File: src/rtl/fetch_pc_unit.sv
// fetch_pc_unit: architectural PC register and instruction-fetch controller.
// Issues word reads to a synchronous instruction memory, buffers returned
// words in a 2-entry FIFO and hands {instr, pc} pairs to decode over a
// valid/ready handshake. Redirects flush the buffer and any in-flight fetch.
module fetch_pc_unit #(
    parameter logic [31:0] RESET_PC = 32'h0000_0000
) (
    input  logic        clk,
    input  logic        rst,
    output logic [31:0] pc_o,
    input  logic [31:0] pc_plus4_i,
    input  logic        redirect_valid_i,
    input  logic [31:0] redirect_target_i,
    input  logic        halt_i,
    output logic        imem_req_o,
    output logic [31:0] imem_addr_o,
    input  logic [31:0] imem_rdata_i,
    output logic        if_valid_o,
    input  logic        if_ready_i,
    output logic [31:0] if_instr_o,
    output logic [31:0] if_pc_o
);

    localparam logic [1:0] BOOT = 2'd0;
    localparam logic [1:0] RUN  = 2'd1;
    localparam logic [1:0] HALT = 2'd2;

    logic [1:0]  state, state_nxt;
    logic [31:0] pc;
    logic [31:0] pc_of_req;
    logic        inflight;
    logic [1:0]  count;
    logic        head;
    logic        tail;
    logic [31:0] buf_instr [2];
    logic [31:0] buf_pc    [2];

    logic        pop;
    logic        capture;
    logic        issue;
    logic [2:0]  occ_after_pop;

    assign pop        = if_valid_o && if_ready_i;
    // A redirect kills the response arriving this cycle.
    assign capture    = inflight && !redirect_valid_i;
    // Occupancy that the new request would join; pop <= count so no underflow.
    assign occ_after_pop = {1'b0, count} + {2'b00, inflight} - {2'b00, pop};
    assign issue      = (state == RUN) && !redirect_valid_i && (occ_after_pop < 3'd2);

    // Tail slot: with one entry it is the slot after head, otherwise head.
    assign tail       = head ^ count[0];

    assign pc_o        = pc;
    assign imem_addr_o = pc;
    assign imem_req_o  = issue;
    assign if_valid_o  = (count != 2'd0);
    assign if_instr_o  = buf_instr[head];
    assign if_pc_o     = buf_pc[head];

    // Next-state logic: BOOT is a single cycle, halt_i toggles RUN/HALT.
    always_comb begin
        state_nxt = state;
        case (state)
            BOOT:    state_nxt = RUN;
            RUN:     if (halt_i)  state_nxt = HALT;
            HALT:    if (!halt_i) state_nxt = RUN;
            default: state_nxt = BOOT;
        endcase
    end

    // State register.
    always_ff @(posedge clk or posedge rst) begin
        if (rst) state <= BOOT;
        else     state <= state_nxt;
    end

    // PC, in-flight tracking and request PC; redirect overrides everything.
    always_ff @(posedge clk or posedge rst) begin
        if (rst) begin
            pc        <= {RESET_PC[31:2], 2'b00};
            inflight  <= 1'b0;
            pc_of_req <= 32'h0;
        end else if (redirect_valid_i) begin
            pc       <= {redirect_target_i[31:2], 2'b00};
            inflight <= 1'b0;
        end else begin
            inflight <= issue;
            if (issue) begin
                pc        <= pc_plus4_i;
                pc_of_req <= pc;
            end
        end
    end

    // FIFO bookkeeping: head pointer and entry count.
    always_ff @(posedge clk or posedge rst) begin
        if (rst) begin
            count <= 2'd0;
            head  <= 1'b0;
        end else if (redirect_valid_i) begin
            count <= 2'd0;
            head  <= 1'b0;
        end else begin
            count <= count + {1'b0, capture} - {1'b0, pop};
            if (pop) head <= ~head;
        end
    end

    // FIFO storage: the returning word is written to the tail with its PC.
    always_ff @(posedge clk or posedge rst) begin
        if (rst) begin
            for (int i = 0; i < 2; i++) begin
                buf_instr[i] <= 32'h0;
                buf_pc[i]    <= 32'h0;
            end
        end else if (capture) begin
            buf_instr[tail] <= imem_rdata_i;
            buf_pc[tail]    <= pc_of_req;
        end
    end

endmodule

File: config.mk
export PLATFORM = ihp-sg13g2
export DESIGN_NAME = fetch_pc_unit
export DESIGN_NICKNAME = d
export VERILOG_FILES = /design/src/rtl/fetch_pc_unit.sv
export SDC_FILE = /design/constraint.sdc
export NUM_CORES = 1
export LEC_CHECK = 0
export CAP_MARGIN = 20
export CORE_MARGIN = 22
export CORE_UTILIZATION = 55
export CTS_BUF_LIST = sg13g2_buf_8 sg13g2_buf_16
export CTS_CLUSTER_SIZE = 4
export DETAILED_ROUTE_END_ITERATION = 6
export DONT_BUFFER_PORTS = 1
export PLACE_DENSITY = 0.79
export SLEW_MARGIN = 25
export SYNTH_ARGS = -nofsm -noshare
export SYNTH_HDL_FRONTEND = slang
export SYNTH_SLANG_ARGS = --single-unit
File: constraint.sdc
create_clock -name clk -period 4.3 [get_ports clk]
set_input_delay 0.86 -clock clk [delete_from_list [all_inputs] [get_ports clk]]
set_output_delay 0.86 -clock clk [all_outputs]
set_load 0.05 [all_outputs]
File: ihp-sg13g2_excerpts/config.mk
# From ihp-sg13g2/config.mk (excerpt)
# The design's config.mk overrides what is set with ?=.
export DONT_USE_CELLS += \
sg13g2_lgcp_1 \
sg13g2_sighold \
sg13g2_slgcp_1 \
sg13g2_dfrbp_2
export IO_PLACER_V ?= Metal2
export IO_PLACER_H ?= Metal3
export CORE_MARGIN ?= 17.5
export PLACE_DENSITY ?= 0.65
export MIN_ROUTING_LAYER    ?= Metal2
export MAX_ROUTING_LAYER    ?= Metal5
File: ihp-sg13g2_excerpts/tech.lef
# From ihp-sg13g2/lef/sg13g2_tech.lef (excerpt)
LAYER Metal1
  TYPE ROUTING ;
  DIRECTION HORIZONTAL ;
  PITCH 0.42 ;
  WIDTH 0.16 ;
END Metal1
LAYER Metal2
  TYPE ROUTING ;
  DIRECTION VERTICAL ;
  PITCH 0.48 ;
  WIDTH 0.20 ;
END Metal2
LAYER Metal3
  TYPE ROUTING ;
  DIRECTION HORIZONTAL ;
  PITCH 0.42 ;
  WIDTH 0.20 ;
END Metal3
LAYER Metal4
  TYPE ROUTING ;
  DIRECTION VERTICAL ;
  PITCH 0.48 ;
  WIDTH 0.20 ;
END Metal4
LAYER Metal5
  TYPE ROUTING ;
  DIRECTION HORIZONTAL ;
  PITCH 0.42 ;
  WIDTH 0.20 ;
END Metal5
# From ihp-sg13g2/lef/sg13g2_stdcell.lef (excerpt)
SITE CoreSite
  CLASS CORE ;
  SIZE 0.48 BY 3.78 ;
END CoreSite
File: ihp-sg13g2_excerpts/setRC.tcl
# From ihp-sg13g2/setRC.tcl (excerpt)
# kohm/um and pF/um, for estimates until the routed wires are extracted.
set_layer_rc -layer Metal2 -resistance 2.53519E-03 -capacitance 1.69121E-04
set_layer_rc -layer Metal3 -resistance 1.54329E-03 -capacitance 1.82832E-04
set_layer_rc -layer Metal4 -resistance 6.31424E-04 -capacitance 1.66454E-04
set_layer_rc -layer Metal5 -resistance 6.84051E-04 -capacitance 8.57431E-05
set_wire_rc -signal -resistance 2.07259E-03 -capacitance 1.73072E-04
set_wire_rc -clock -resistance 2.48603E-03 -capacitance 1.44812E-04
File: ihp-sg13g2_excerpts/cells.lib
/* Excerpt of the cell library that the flow read, with its values unchanged. Cells: for some kinds
   of gate, the type with the most instances after synthesis of the first run. It also covers part
   of the worst setup path after layout of the first run. Some of that path's arcs have their delay
   table, with only the index points near the path's slews and loads. Where several tables fit an
   arc's edges, the slowest sets its delay; tables that set no delay on this path are left out. The
   other tables are samples, cut to their first index points. Other cells, attributes and tables are
   omitted. */
/* ihp-sg13g2/lib/sg13g2_stdcell_typ_1p20V_25C.lib */
library (sg13g2_stdcell_typ_1p20V_25C) {
  delay_model : table_lookup;
  capacitive_load_unit (1,pf);
  leakage_power_unit : "1pW";
  time_unit : "1ns";
  voltage_unit : "1V";
  nom_temperature : 25;
  nom_voltage : 1.2;
  operating_conditions (sg13g2_stdcell_typ_1p20V_25C) {
    process : 1;
    temperature : 25;
    voltage : 1.2;
  }
  lu_table_template (TIMING_DELAY_7x7ds1) {
    variable_1 : input_net_transition;
    variable_2 : total_output_net_capacitance;
  }
  power_lut_template (passive_POWER_7x1ds1) {
    variable_1 : input_transition_time;
  }
  cell (sg13g2_buf_1) {
    area : 7.2576;
    cell_leakage_power : 110.317;
    pin (X) {
      direction : "output";
      function : "A";
      timing () {
        related_pin : "A";
        timing_sense : positive_unate;
        timing_type : combinational;
        cell_rise (TIMING_DELAY_7x7ds1) {
          index_1 ("0.0966, 0.174, 0.3294");
          index_2 ("0.039, 0.0648");
          values ( \
            "0.192875, 0.26469", \
            "0.214343, 0.286279", \
            "0.246186, 0.317797" \
          );
        }
      }
    }
    pin (A) {
      direction : "input";
      capacitance : 0.00226339;
      rise_capacitance : 0.00229273;
      fall_capacitance : 0.00223405;
    }
  }
  cell (sg13g2_dfrbpq_1) {
    area : 48.9888;
    cell_leakage_power : 510.516;
    pin (Q) {
      direction : "output";
      function : "IQ";
      timing () {
        related_pin : "CLK";
        timing_sense : non_unate;
        timing_type : rising_edge;
        cell_rise (TIMING_DELAY_7x7ds1) {
          index_1 ("0.0186, 0.0966");
          index_2 ("0.0234, 0.039, 0.0648, 0.108");
          values ( \
            "0.221556, 0.264872, 0.336742, 0.456284", \
            "0.259702, 0.303134, 0.374646, 0.494267" \
          );
        }
      }
    }
    pin (CLK) {
      direction : "input";
      capacitance : 0.00276968;
      rise_capacitance : 0.00296935;
      fall_capacitance : 0.00253673;
      internal_power () {
        rise_power (passive_POWER_7x1ds1) {
          index_1 ("0.0186, 0.0966, 0.174");
          values ( \
            "0.0110468, 0.0106605, 0.0106869" \
          );
        }
      }
    }
    pin (D) {
      direction : "input";
      capacitance : 0.00141962;
      rise_capacitance : 0.00140953;
      fall_capacitance : 0.00142972;
    }
    pin (RESET_B) {
      direction : "input";
      capacitance : 0.00508666;
      rise_capacitance : 0.00509659;
      fall_capacitance : 0.00507838;
    }
    ff (IQ,IQN) {
      clear : "RESET_B'";
      clocked_on : "CLK";
      next_state : "D";
    }
  }
  cell (sg13g2_inv_1) {
    area : 5.4432;
    cell_leakage_power : 63.0032;
    pin (Y) {
      direction : "output";
      function : "!(A)";
    }
    pin (A) {
      direction : "input";
      capacitance : 0.00286745;
      rise_capacitance : 0.0029192;
      fall_capacitance : 0.00281571;
    }
  }
  cell (sg13g2_mux2_1) {
    area : 18.144;
    cell_leakage_power : 246.339;
    pin (X) {
      direction : "output";
      function : "(!S*A0)+(S*A1)";
      timing () {
        related_pin : "S";
        timing_sense : negative_unate;
        timing_type : combinational;
        when : "(A0 * !A1)";
        cell_fall (TIMING_DELAY_7x7ds1) {
          index_1 ("0.174, 0.3294");
          index_2 ("0.039, 0.0648, 0.108");
          values ( \
            "0.295551, 0.353757, 0.450214", \
            "0.326061, 0.384371, 0.480781" \
          );
        }
      }
    }
    pin (A0) {
      direction : "input";
      capacitance : 0.00278055;
      rise_capacitance : 0.00282301;
      fall_capacitance : 0.00273808;
    }
    pin (A1) {
      direction : "input";
      capacitance : 0.00288461;
      rise_capacitance : 0.0029269;
      fall_capacitance : 0.00284232;
    }
    pin (S) {
      direction : "input";
      capacitance : 0.00505031;
      rise_capacitance : 0.00509659;
      fall_capacitance : 0.00500403;
    }
  }
}
**Cells and area after synthesis of the first run, for the excerpt's cell types**

Instances and area:

| cell | count | area of all instances (um^2) |
|---|---|---|
| mux2_1 | 273 | 4953.3 |
| dfrbpq_1 | 198 | 9699.8 |
| buf_1 | 41 | 297.6 |
| inv_1 | 5 | 27.2 |
| types not in the excerpt (22) | 66 | 1066.9 |
| all cells | 583 | 16044.7 |

**Cell delays on the worst setup path of the routed design of the first run**

Extracted parasitics: loads include the wires, and delays are computed at the effective capacitance, not at the whole load.

- Path type: register to output
- Launch clock arrival: 0.3772 ns

Arcs:

| cell | pins | transitions | wire delay to the input (ns) | input transition (ns) | fanout | output load (pF) | cell delay (ns) | arrival at the output (ns) |
|---|---|---|---|---|---|---|---|---|
| dfrbpq_1 | CLK to Q | rise to rise | 0.0000 | 0.0288 | 7 | 0.0416 | 0.2766 | 0.6538 |
| buf_1 | A to X | rise to rise | 0.0003 | 0.1735 | 8 | 0.0558 | 0.2601 | 0.9142 |
| buf_1 | A to X | rise to rise | 0.0010 | 0.2318 | 8 | 0.0579 | 0.2781 | 1.1933 |
| buf_1 | A to X | rise to rise | 0.0017 | 0.2404 | 8 | 0.0548 | 0.2711 | 1.4661 |
| mux2_1 | S to X | rise to fall | 0.0013 | 0.2279 | 1 | 0.0588 | 0.3497 | 1.8171 |

- Arrival time: 1.8188 ns
- Required time: 3.4400 ns
- Path slack: 1.6212 ns

==> results by stage, run 1 <==
Yosys:
- For this run, the number of Yosys warnings is 1.
- The synthesized netlist contains 26 unique library cells.
- The number of flip-flops and latches in the synthesized netlist is 198.
- Of the total synthesized cell area, the portion taken by XOR and XNOR cells is 0.00271.
- After synthesis the cells add up to 0.0160 mm^2.
- Of the post-synthesis cell area, the part taken by muxes is 0.325.
- Of the synthesized area, sequential elements account for 0.605.
- After synthesis, the mean cell area works out to 27.5 um^2.
- The synthesized net count is 684.
- The compound-cell area share of the yosys netlist was 0.00396.
- The largest family of logic cells by synthesized area is multiplexers.
- The gate count after technology mapping is 583.
- The simple-gate area share of the yosys netlist is 0.0112.

Floorplan:
- The initial core utilization is 0.554.
- The die width is 215 um.
- The top-level I/O count is 231.
- The floorplan has 45 rows.
- The core region is 0.0290 mm^2.
- In this run the vertical extent of the chip is 215 um.
- The number of tap cells inserted is 0.
- The floorplan step defined a die boundary enclosing 0.0461 mm^2.

Worst setup path:
- The data arrival at the endpoint of the critical path is 1.82 ns.
- The timing startpoint of the critical path is head$_DFFE_PP0P_.
- The worst endpoint required time is 3.44 ns.
- The startpoint kind of the worst setup timing path is a flip-flop.
- The largest fanout on the critical path is 8.
- STA classifies the critical path endpoint as an output port.
- The type of the worst setup path is reg -> out.
- The startpoint of the worst-slack reg-to-reg timing path is count[0]$_DFF_PP0_.

Power:
- The reported net switching power is 2060 uW.
- The part of the total power dissipated in the clock network is 0.218.
- The share of total power in sequential cells is 0.552.
- Cell internal power was estimated by the tool at 5480 uW.
- Of the total power, the share spent switching nets is 0.273.
- Power spread over the standard cell area amounts to 436 mW/mm^2.
- The standby leakage power is 0.877 uW.
- Of the total power, combinational logic draws 0.230.
- The worst-case IR drop observed on VDD is 2.57 mV.

Timing:
- Across the routed clock network, the largest skew measured is 0.0215 ns.
- Setup repair after global routing left no endpoint under its margin.
- The number of hold-slack violations in the final timing report came to 0.
- The worst hold margin is 0.313 ns.
- Setup violations remaining at the end of the flow were counted as 0.
- Across all setup checks in the final design, the least slack found is 1.62 ns.
- The worst pin sits at a relative slew slack of 0.789.
- Dividing the final minimum period by the clock period gives 0.623.
- The sum of negative setup slack is 0 ns.
- The number of pins with negative max-slew slack in the final report was 0.
- The transition at the pin with the smallest max-transition slack is 0.528 ns.
- The post-route minimum period is 2.68 ns.
- For this run, the top clock speed supported by timing is 373 MHz.
- The number of max-fanout violations in the final report is 1.

Clock tree:
- Clock tree synthesis inserted a total of 49 buffers.
- The clock transition time at the flip-flop clock pins of the worst setup and hold paths is 0.03 ns.
- The number of cells upsized or downsized after cts is 0.
- The buffer levels on the longest clock path is 3.
- The clock latency on the worst-skew pair is 0.38 ns.
- Post-CTS timing repair inserted 0 buffers for setup.
- The H-tree was split into 5 levels.
- The number of buffers inserted for hold repair after clock tree synthesis is 0.
- The TritonCTS clock tree is done.
- The number of sinks on the clock net is 198.
- CTS placed an instance of sg13g2_buf_8 at the clock tree root.

Outcome:
- The final reports fail on max-fanout violations.
- The flow ran to the end, but the final reports show violations.

Detailed routing:
- The wire length per cell is 41.8 um.
- The number of vias per cell after detailed routing is 7.14.
- The number of DRC markers after the initial detailed-route iteration is 145.
- For this block, wires on Metal2 add up to 14000 um.
- The number of nets with antenna violations after routing is 0.
- The length of routed Metal4 wiring is 317 um.
- For this block, the routed nets add up to 26800 um of wire.
- After detailed routing, the number of remaining DRC violations is 0.
- The first-pass iteration count of the detailed router is 4.
- The detailed-route via count is 4572.
- Detailed routing placed a total of 12500 um of wire on Metal3.

Hold path:
- The source of the worst hold timing path is pc_of_req[31]$_DFFE_PP0P_.
- In this run the worst hold path is classified as reg -> reg.

Finish:
- The area overhead of the layout relative to synthesis is 7.62%.
- The core utilization of the finished layout is 0.596.
- The post-route cell area is 0.0173 mm^2.
- The diode insertion count for antenna repair is 0.
- The number of nets in the final layout is 737.
- The ratio of cells with drive above 1 in the final layout is 0.105.

Global route:
- The maximum number of pins on one net before global-route repair is 39.
- The number of antenna violations at the first check in global routing is 0.
- The first global-routing pass estimated 40500 um of wire.
- The via count of the first global-routing pass is 5146.
- The combined global-route utilization of all metal layers is 0.0791.
- After global routing the overflow that remains totals 0.

Placed design:
- The HPWL reported at the end of detailed placement is 20600 um.
- At the end of routability-driven placement, the weighted congestion stood at 0.567.
- Input and output buffers added on the ports amount to 0.
- The placed instances occupy a cell area of 0.0157 mm^2.
- The worst slack after detailed placement is 1.61 ns.

Flow run:
- The number of max-capacitance violations reported is 0.
## flip-flops by register name, indices dropped and copies added, names as in the netlist
signal	flops
inflight	1
head	1
buf_instr	64
count	2
pc_of_req	32
imem_addr_o	32
state	2
buf_pc	64
## worst max-delay path, stage by stage, from the launching register on
cell,delay [ns]
sg13g2_dfrbpq_1,0.28
sg13g2_buf_1,0.26
sg13g2_buf_1,0.28
sg13g2_buf_1,0.27
sg13g2_mux2_1,0.35
## power groups by stage
stage / logic [uW] / clock network [uW] / registers, uW
finish: 1730 / 1650 / 4160
global route: 1850 / 1750 / 4240
CTS: 1760 / 1670 / 4170
detailed placement: 1750 / 0 / 4190
global placement: 1720 / 0 / 4140
floorplan: 1780 / 0 / 3940
## layout by cell type (no fill, tap or decap), types with 2 or more instances in the layout
cell	n
sg13g2_nor2_1	2
sg13g2_nor2b_1	2
sg13g2_o21ai_1	3
sg13g2_nor3_1	3
sg13g2_buf_1	68
sg13g2_mux2_2	13
sg13g2_inv_1	10
sg13g2_buf_16	16
sg13g2_buf_8	33
sg13g2_mux2_1	273
sg13g2_dfrbpq_1	198
sg13g2_nand3b_1	2
sg13g2_and2_1	3
sg13g2_xor2_1	2
## synthesized netlist by cell type
master,count,share of area
sg13g2_buf_2,15,0.0085
sg13g2_nand3b_1,2,0.0016
sg13g2_a21oi_2,1,0.00090
sg13g2_mux2_2,13,0.016
sg13g2_xor2_1,2,0.0018
sg13g2_a21o_1,1,0.00079
sg13g2_buf_4,3,0.0027
sg13g2_buf_1,41,0.019
sg13g2_and4_2,1,0.0010
sg13g2_or2_2,1,0.00068
sg13g2_nor2_1,2,0.00090
sg13g2_nand2b_1,1,0.00057
sg13g2_and3_1,1,0.00079
sg13g2_xnor2_1,1,0.00090
sg13g2_mux2_1,273,0.31
sg13g2_nor4_1,1,0.00068
sg13g2_a21oi_1,1,0.00057
sg13g2_nand2_1,1,0.00045
sg13g2_inv_1,5,0.0017
sg13g2_o21ai_1,3,0.0017
sg13g2_nor2b_1,2,0.0011
sg13g2_dfrbpq_1,198,0.60
sg13g2_nor3_1,3,0.0017
sg13g2_buf_8,1,0.0015
sg13g2_and2_1,3,0.0017
sg13g2_buf_16,7,0.020
## final cells by class
type / count / area [um^2]
fill: 1310 / 11700
sequential: 198 / 9700
multi-input combinational: 313 / 5500
clock buffer: 49 / 1500
timing repair buffer: 69 / 503
clock inverter: 6 / 32.7
inverter: 5 / 29.0
## layer usage
metal   global-route usage  share of wire  up-vias
Metal5                   0              0        -
Metal3               0.128           0.47       38
Metal1                   -              -     2322
Metal2               0.194           0.52     2212
Metal4             0.00206          0.012        0
## path summary, 6_finish.rpt
check / slack [ns] / to / cells after the start
min reg2reg: 0.31 / buf_pc[63]$_DFFE_PP0P_ / 1
min: 0.31 / buf_pc[63]$_DFFE_PP0P_ / 1
max reg2reg: 2.21 / imem_addr_o[22]$_DFFE_PP0P_ / 9
min in group asynchronous: 0.68 / buf_instr[27]$_DFFE_PP0P_ / 1
max: 1.62 / if_instr_o[23] / 4
max in group asynchronous: 2.61 / imem_addr_o[25]$_DFFE_PP0P_ / 5
## cells by family (layout without fill, tap and decap cells)
group / Yosys count / in the layout
XOR/XNOR: 3 / 3
multiplexers: 286 / 286
AO/OA/AOI/OAI: 6 / 6
AND/OR/NAND/NOR: 18 / 18
buffers and inverters: 72 / 129
flip-flops: 198 / 198
## stage by stage
| step | power, uW | instances |
|---|---|---|
| after floorplan | 5730 | 583 |
| after global placement | 5860 | 585 |
| after detailed placement | 5940 | 585 |
| after CTS | 7600 | 640 |
| after global routing | 7840 | 640 |
| final | 7530 | 640 |
Note: power is estimated with default switching activity, not from simulation.
==> inputs of run 2 (changes only) <==
--- a/config.mk
+++ b/config.mk
@@ -12,7 +12,7 @@
 export CTS_CLUSTER_SIZE = 4
 export DETAILED_ROUTE_END_ITERATION = 6
 export DONT_BUFFER_PORTS = 1
-export PLACE_DENSITY = 0.79
+export PLACE_DENSITY = 0.76
 export SLEW_MARGIN = 25
 export SYNTH_ARGS = -nofsm -noshare
 export SYNTH_HDL_FRONTEND = slang
==> constraint.sdc (replaced) <==
create_clock -name clk -period 2.78 [get_ports clk]
set_input_delay 0.556 -clock clk [delete_from_list [all_inputs] [get_ports clk]]
set_output_delay 0.556 -clock clk [all_outputs]
set_load 0.05 [all_outputs]
==> results by stage, run 2 (same netlist as run 1, synthesis figures left out) <==
Outcome:
- Outcome: finished with violations (unchanged).
- Violated checks: max-fanout violations (unchanged).

Power:
- The fraction of power consumed by combinational cells was 0.231 (was 0.230).
- The internal power component is 8470 uW (was 5480 uW).
- The share of total power in sequential cells was 0.550 (was 0.552).
- The ratio of total power to cell area was 675 mW/mm^2 (was 436 mW/mm^2).
- The switching share of total power was 0.275 (was 0.273).
- The reported net switching power is 3210 uW (was 2060 uW).
- The part of the total power dissipated in the clock network is 0.219 (was 0.218).
- The standby leakage power is 0.874 uW (was 0.877 uW).
- The maximum vdd drop is 7.51 mV (was 2.57 mV).

Timing:
- The final setup violation count is 0 (unchanged).
- The number of pins with negative max-slew slack in the final report is 0 (unchanged).
- The share of the clock period used by the worst path after layout is 0.753.
- The number of hold-slack violations in the final timing report is 0 (unchanged).
- The final worst clock skew is 0.00639 ns (was 0.0215 ns).
- RSZ-0062 raised after global routing: no (unchanged).
- The sum of negative setup slack is 0 ns (unchanged).
- The worst hold margin is 0.267 ns (was 0.313 ns).
- The number of max-fanout violations in the final report is 1 (unchanged).
- The relative slew slack is 0.792 (was 0.789).
- Static timing analysis puts the maximum clock frequency at 478 MHz.
- The worst setup slack after layout is 0.687 ns (was 1.62 ns).
- The transition at the pin with the smallest max-transition slack is 0.523 ns (was 0.528 ns).
- The post-route minimum period is 2.09 ns.

Clock tree:
- The number of sinks on the clock net came to 198 (unchanged).
- The root cell of the clock tree is sg13g2_buf_8 (unchanged).
- The TritonCTS clock tree was done (unchanged).
- The clock latency on the worst-skew pair was 0.37 ns (was 0.38 ns).
- The buffer levels on the longest clock path is 3 (unchanged).
- The number of cells upsized or downsized after cts is 0 (unchanged).
- The total CTS buffers is 49 (unchanged).
- The number of buffers inserted for hold repair after clock tree synthesis is 0 (unchanged).
- The clock transition time at the flip-flop clock pins of the worst setup and hold paths is 0.03 ns (about the same).
- The number of buffers inserted by post-CTS setup repair was 0 (unchanged).
- The H-tree depth is 5 (unchanged).

Placed design:
- The total placed instance area is 0.0158 mm^2 (was 0.0157 mm^2).
- The HPWL reported at the end of detailed placement came to 21100 um (was 20600 um).
- The global placer's final weighted congestion is 0.565 (was 0.567).
- The worst slack after detailed placement is 0.628 ns (was 1.61 ns).
- The count of input and output buffers is 0 (unchanged).

Floorplan:
- The site row count is 45 (unchanged).
- The die boundary height is 215 um (unchanged).
- The die width was 215 um (unchanged).
- The overall die area is 0.0461 mm^2 (unchanged).
- The core region area is 0.0290 mm^2 (unchanged).
- The top-level I/O count is 231 (unchanged).
- The initial core utilization is 0.554 (unchanged).
- The number of tap cells inserted is 0 (unchanged).

Finish:
- The ratio of cells with drive above 1 in the final layout is 0.105 (about the same).
- The area overhead of the layout relative to synthesis came to 7.95% (was 7.62%).
- The diode insertion count for antenna repair came to 0 (unchanged).
- The number of nets in the final layout is 744 (was 737).
- Largest regs: buf_instr x64, buf_pc x64 (unchanged).
- The post-route cell area is 0.0173 mm^2 (about the same).
- The commonest non-fill, non-tap cell in the layout is sg13g2_mux2_1 (unchanged).
- Commonest cells after routing, fill and taps aside: sg13g2_mux2_1, sg13g2_dfrbpq_1, sg13g2_buf_1 (unchanged).

Worst setup path:
- The largest fanout on the critical path is 8 (unchanged).
- The data arrival at the endpoint of the critical path is 1.54 ns (was 1.82 ns).
- The worst endpoint required time is 2.22 ns (was 3.44 ns).
- The startpoint kind of the worst setup timing path was a flip-flop (unchanged).
- The type of the worst setup path is reg -> out (unchanged).
- The endpoint type of the worst setup path is an output port (unchanged).

Detailed routing:
- The wire length per cell is 42.4 um (was 41.8 um).
- The post-detailed-route DRC marker count was 0 (unchanged).
- The first-pass iteration count of the detailed router is 4 (unchanged).
- The number of nets with antenna violations after routing is 0 (unchanged).
- The number of DRC markers after the initial detailed-route iteration is 162 (was 145).
- The total wirelength of the detailed-routed design is 27400 um (was 26800 um).
- The detailed-route via count is 4603 (was 4572).
- The number of vias per cell after detailed routing is 7.11 (was 7.14).

Global route:
- The overflow left after global routing is 0 (unchanged).
- The number of antenna violations at the first check in global routing is 0 (unchanged).
- The maximum number of pins on one net before global-route repair is 39 (unchanged).
- The via count of the first global-routing pass was 5251 (was 5146).
- The combined global-route utilization of all metal layers is 0.0802 (was 0.0791).
- The first-pass GRT wire length came to 41300 um (was 40500 um).

Flow run:
- The number of max-capacitance violations reported is 0 (unchanged).

Hold path:
- The type of the worst min-delay path was in -> reg (was reg -> reg).
[run 2: stage by stage]
| step | power, uW | utilization | cells |
|---|---|---|---|
| floorplan | 8860 | - | 583 |
| global placement | 9080 | 0.545 | 592 |
| detailed placement | 9190 | 0.545 | 592 |
| CTS | 11800 | 0.598 | 647 |
| global route | 12100 | 0.598 | 647 |
| finish | 11700 | 0.598 | 647 |
[run 2: worst max-delay path: stages (launching register included)]
cell,delay [ns]
sg13g2_dfrbpq_1,0.29
sg13g2_buf_1,0.24
sg13g2_buf_1,0.28
sg13g2_mux2_1,0.36
[run 2: power by group through the flow]
stage	sequential [uW]	clock, uW	combinational [uW]
final	6430	2560	2700
after global routing	6550	2690	2880
after CTS	6440	2580	2750
after detailed placement	6470	0	2720
after global placement	6410	0	2670
after floorplan	6100	0	2760
[run 2: path summary, 6_finish.rpt]
path / from / endpoint / slack, ns / cells past startpoint
setup / recovery: head$_DFFE_PP0P_ / if_pc_o[24] / 0.69 / 3
hold / removal: halt_i / state[0]$_DFFE_PP0P_ / 0.27 / 1
setup reg to reg: count[0]$_DFF_PP0_ / imem_addr_o[30]$_DFFE_PP0P_ / 0.92 / 8
hold reg to reg: buf_pc[16]$_DFFE_PP0P_ / buf_pc[16]$_DFFE_PP0P_ / 0.32 / 1
max in group asynchronous: rst / buf_pc[41]$_DFFE_PP0P_ / 1.65 / 4
min in group asynchronous: rst / buf_instr[31]$_DFFE_PP0P_ / 0.41 / 1
[run 2: routing by layer]
metal | global-route usage | share of wire | wire, um
Metal2 | 0.199 | 0.54 | 14700
Metal3 | 0.128 | 0.46 | 12500
Metal4 | 0.00196 | 0.0085 | 233
Metal5 | 0 | 0 | 0
[run 2: cell type report]
type	count	area [um^2]
Fill cell	1309	11700
Sequential cell	198	9700
Multi-Input combinational cell	313	5500
Clock buffer	49	1500
Timing Repair Buffer	76	555
Clock inverter	6	32.7
Inverter	5	29.0
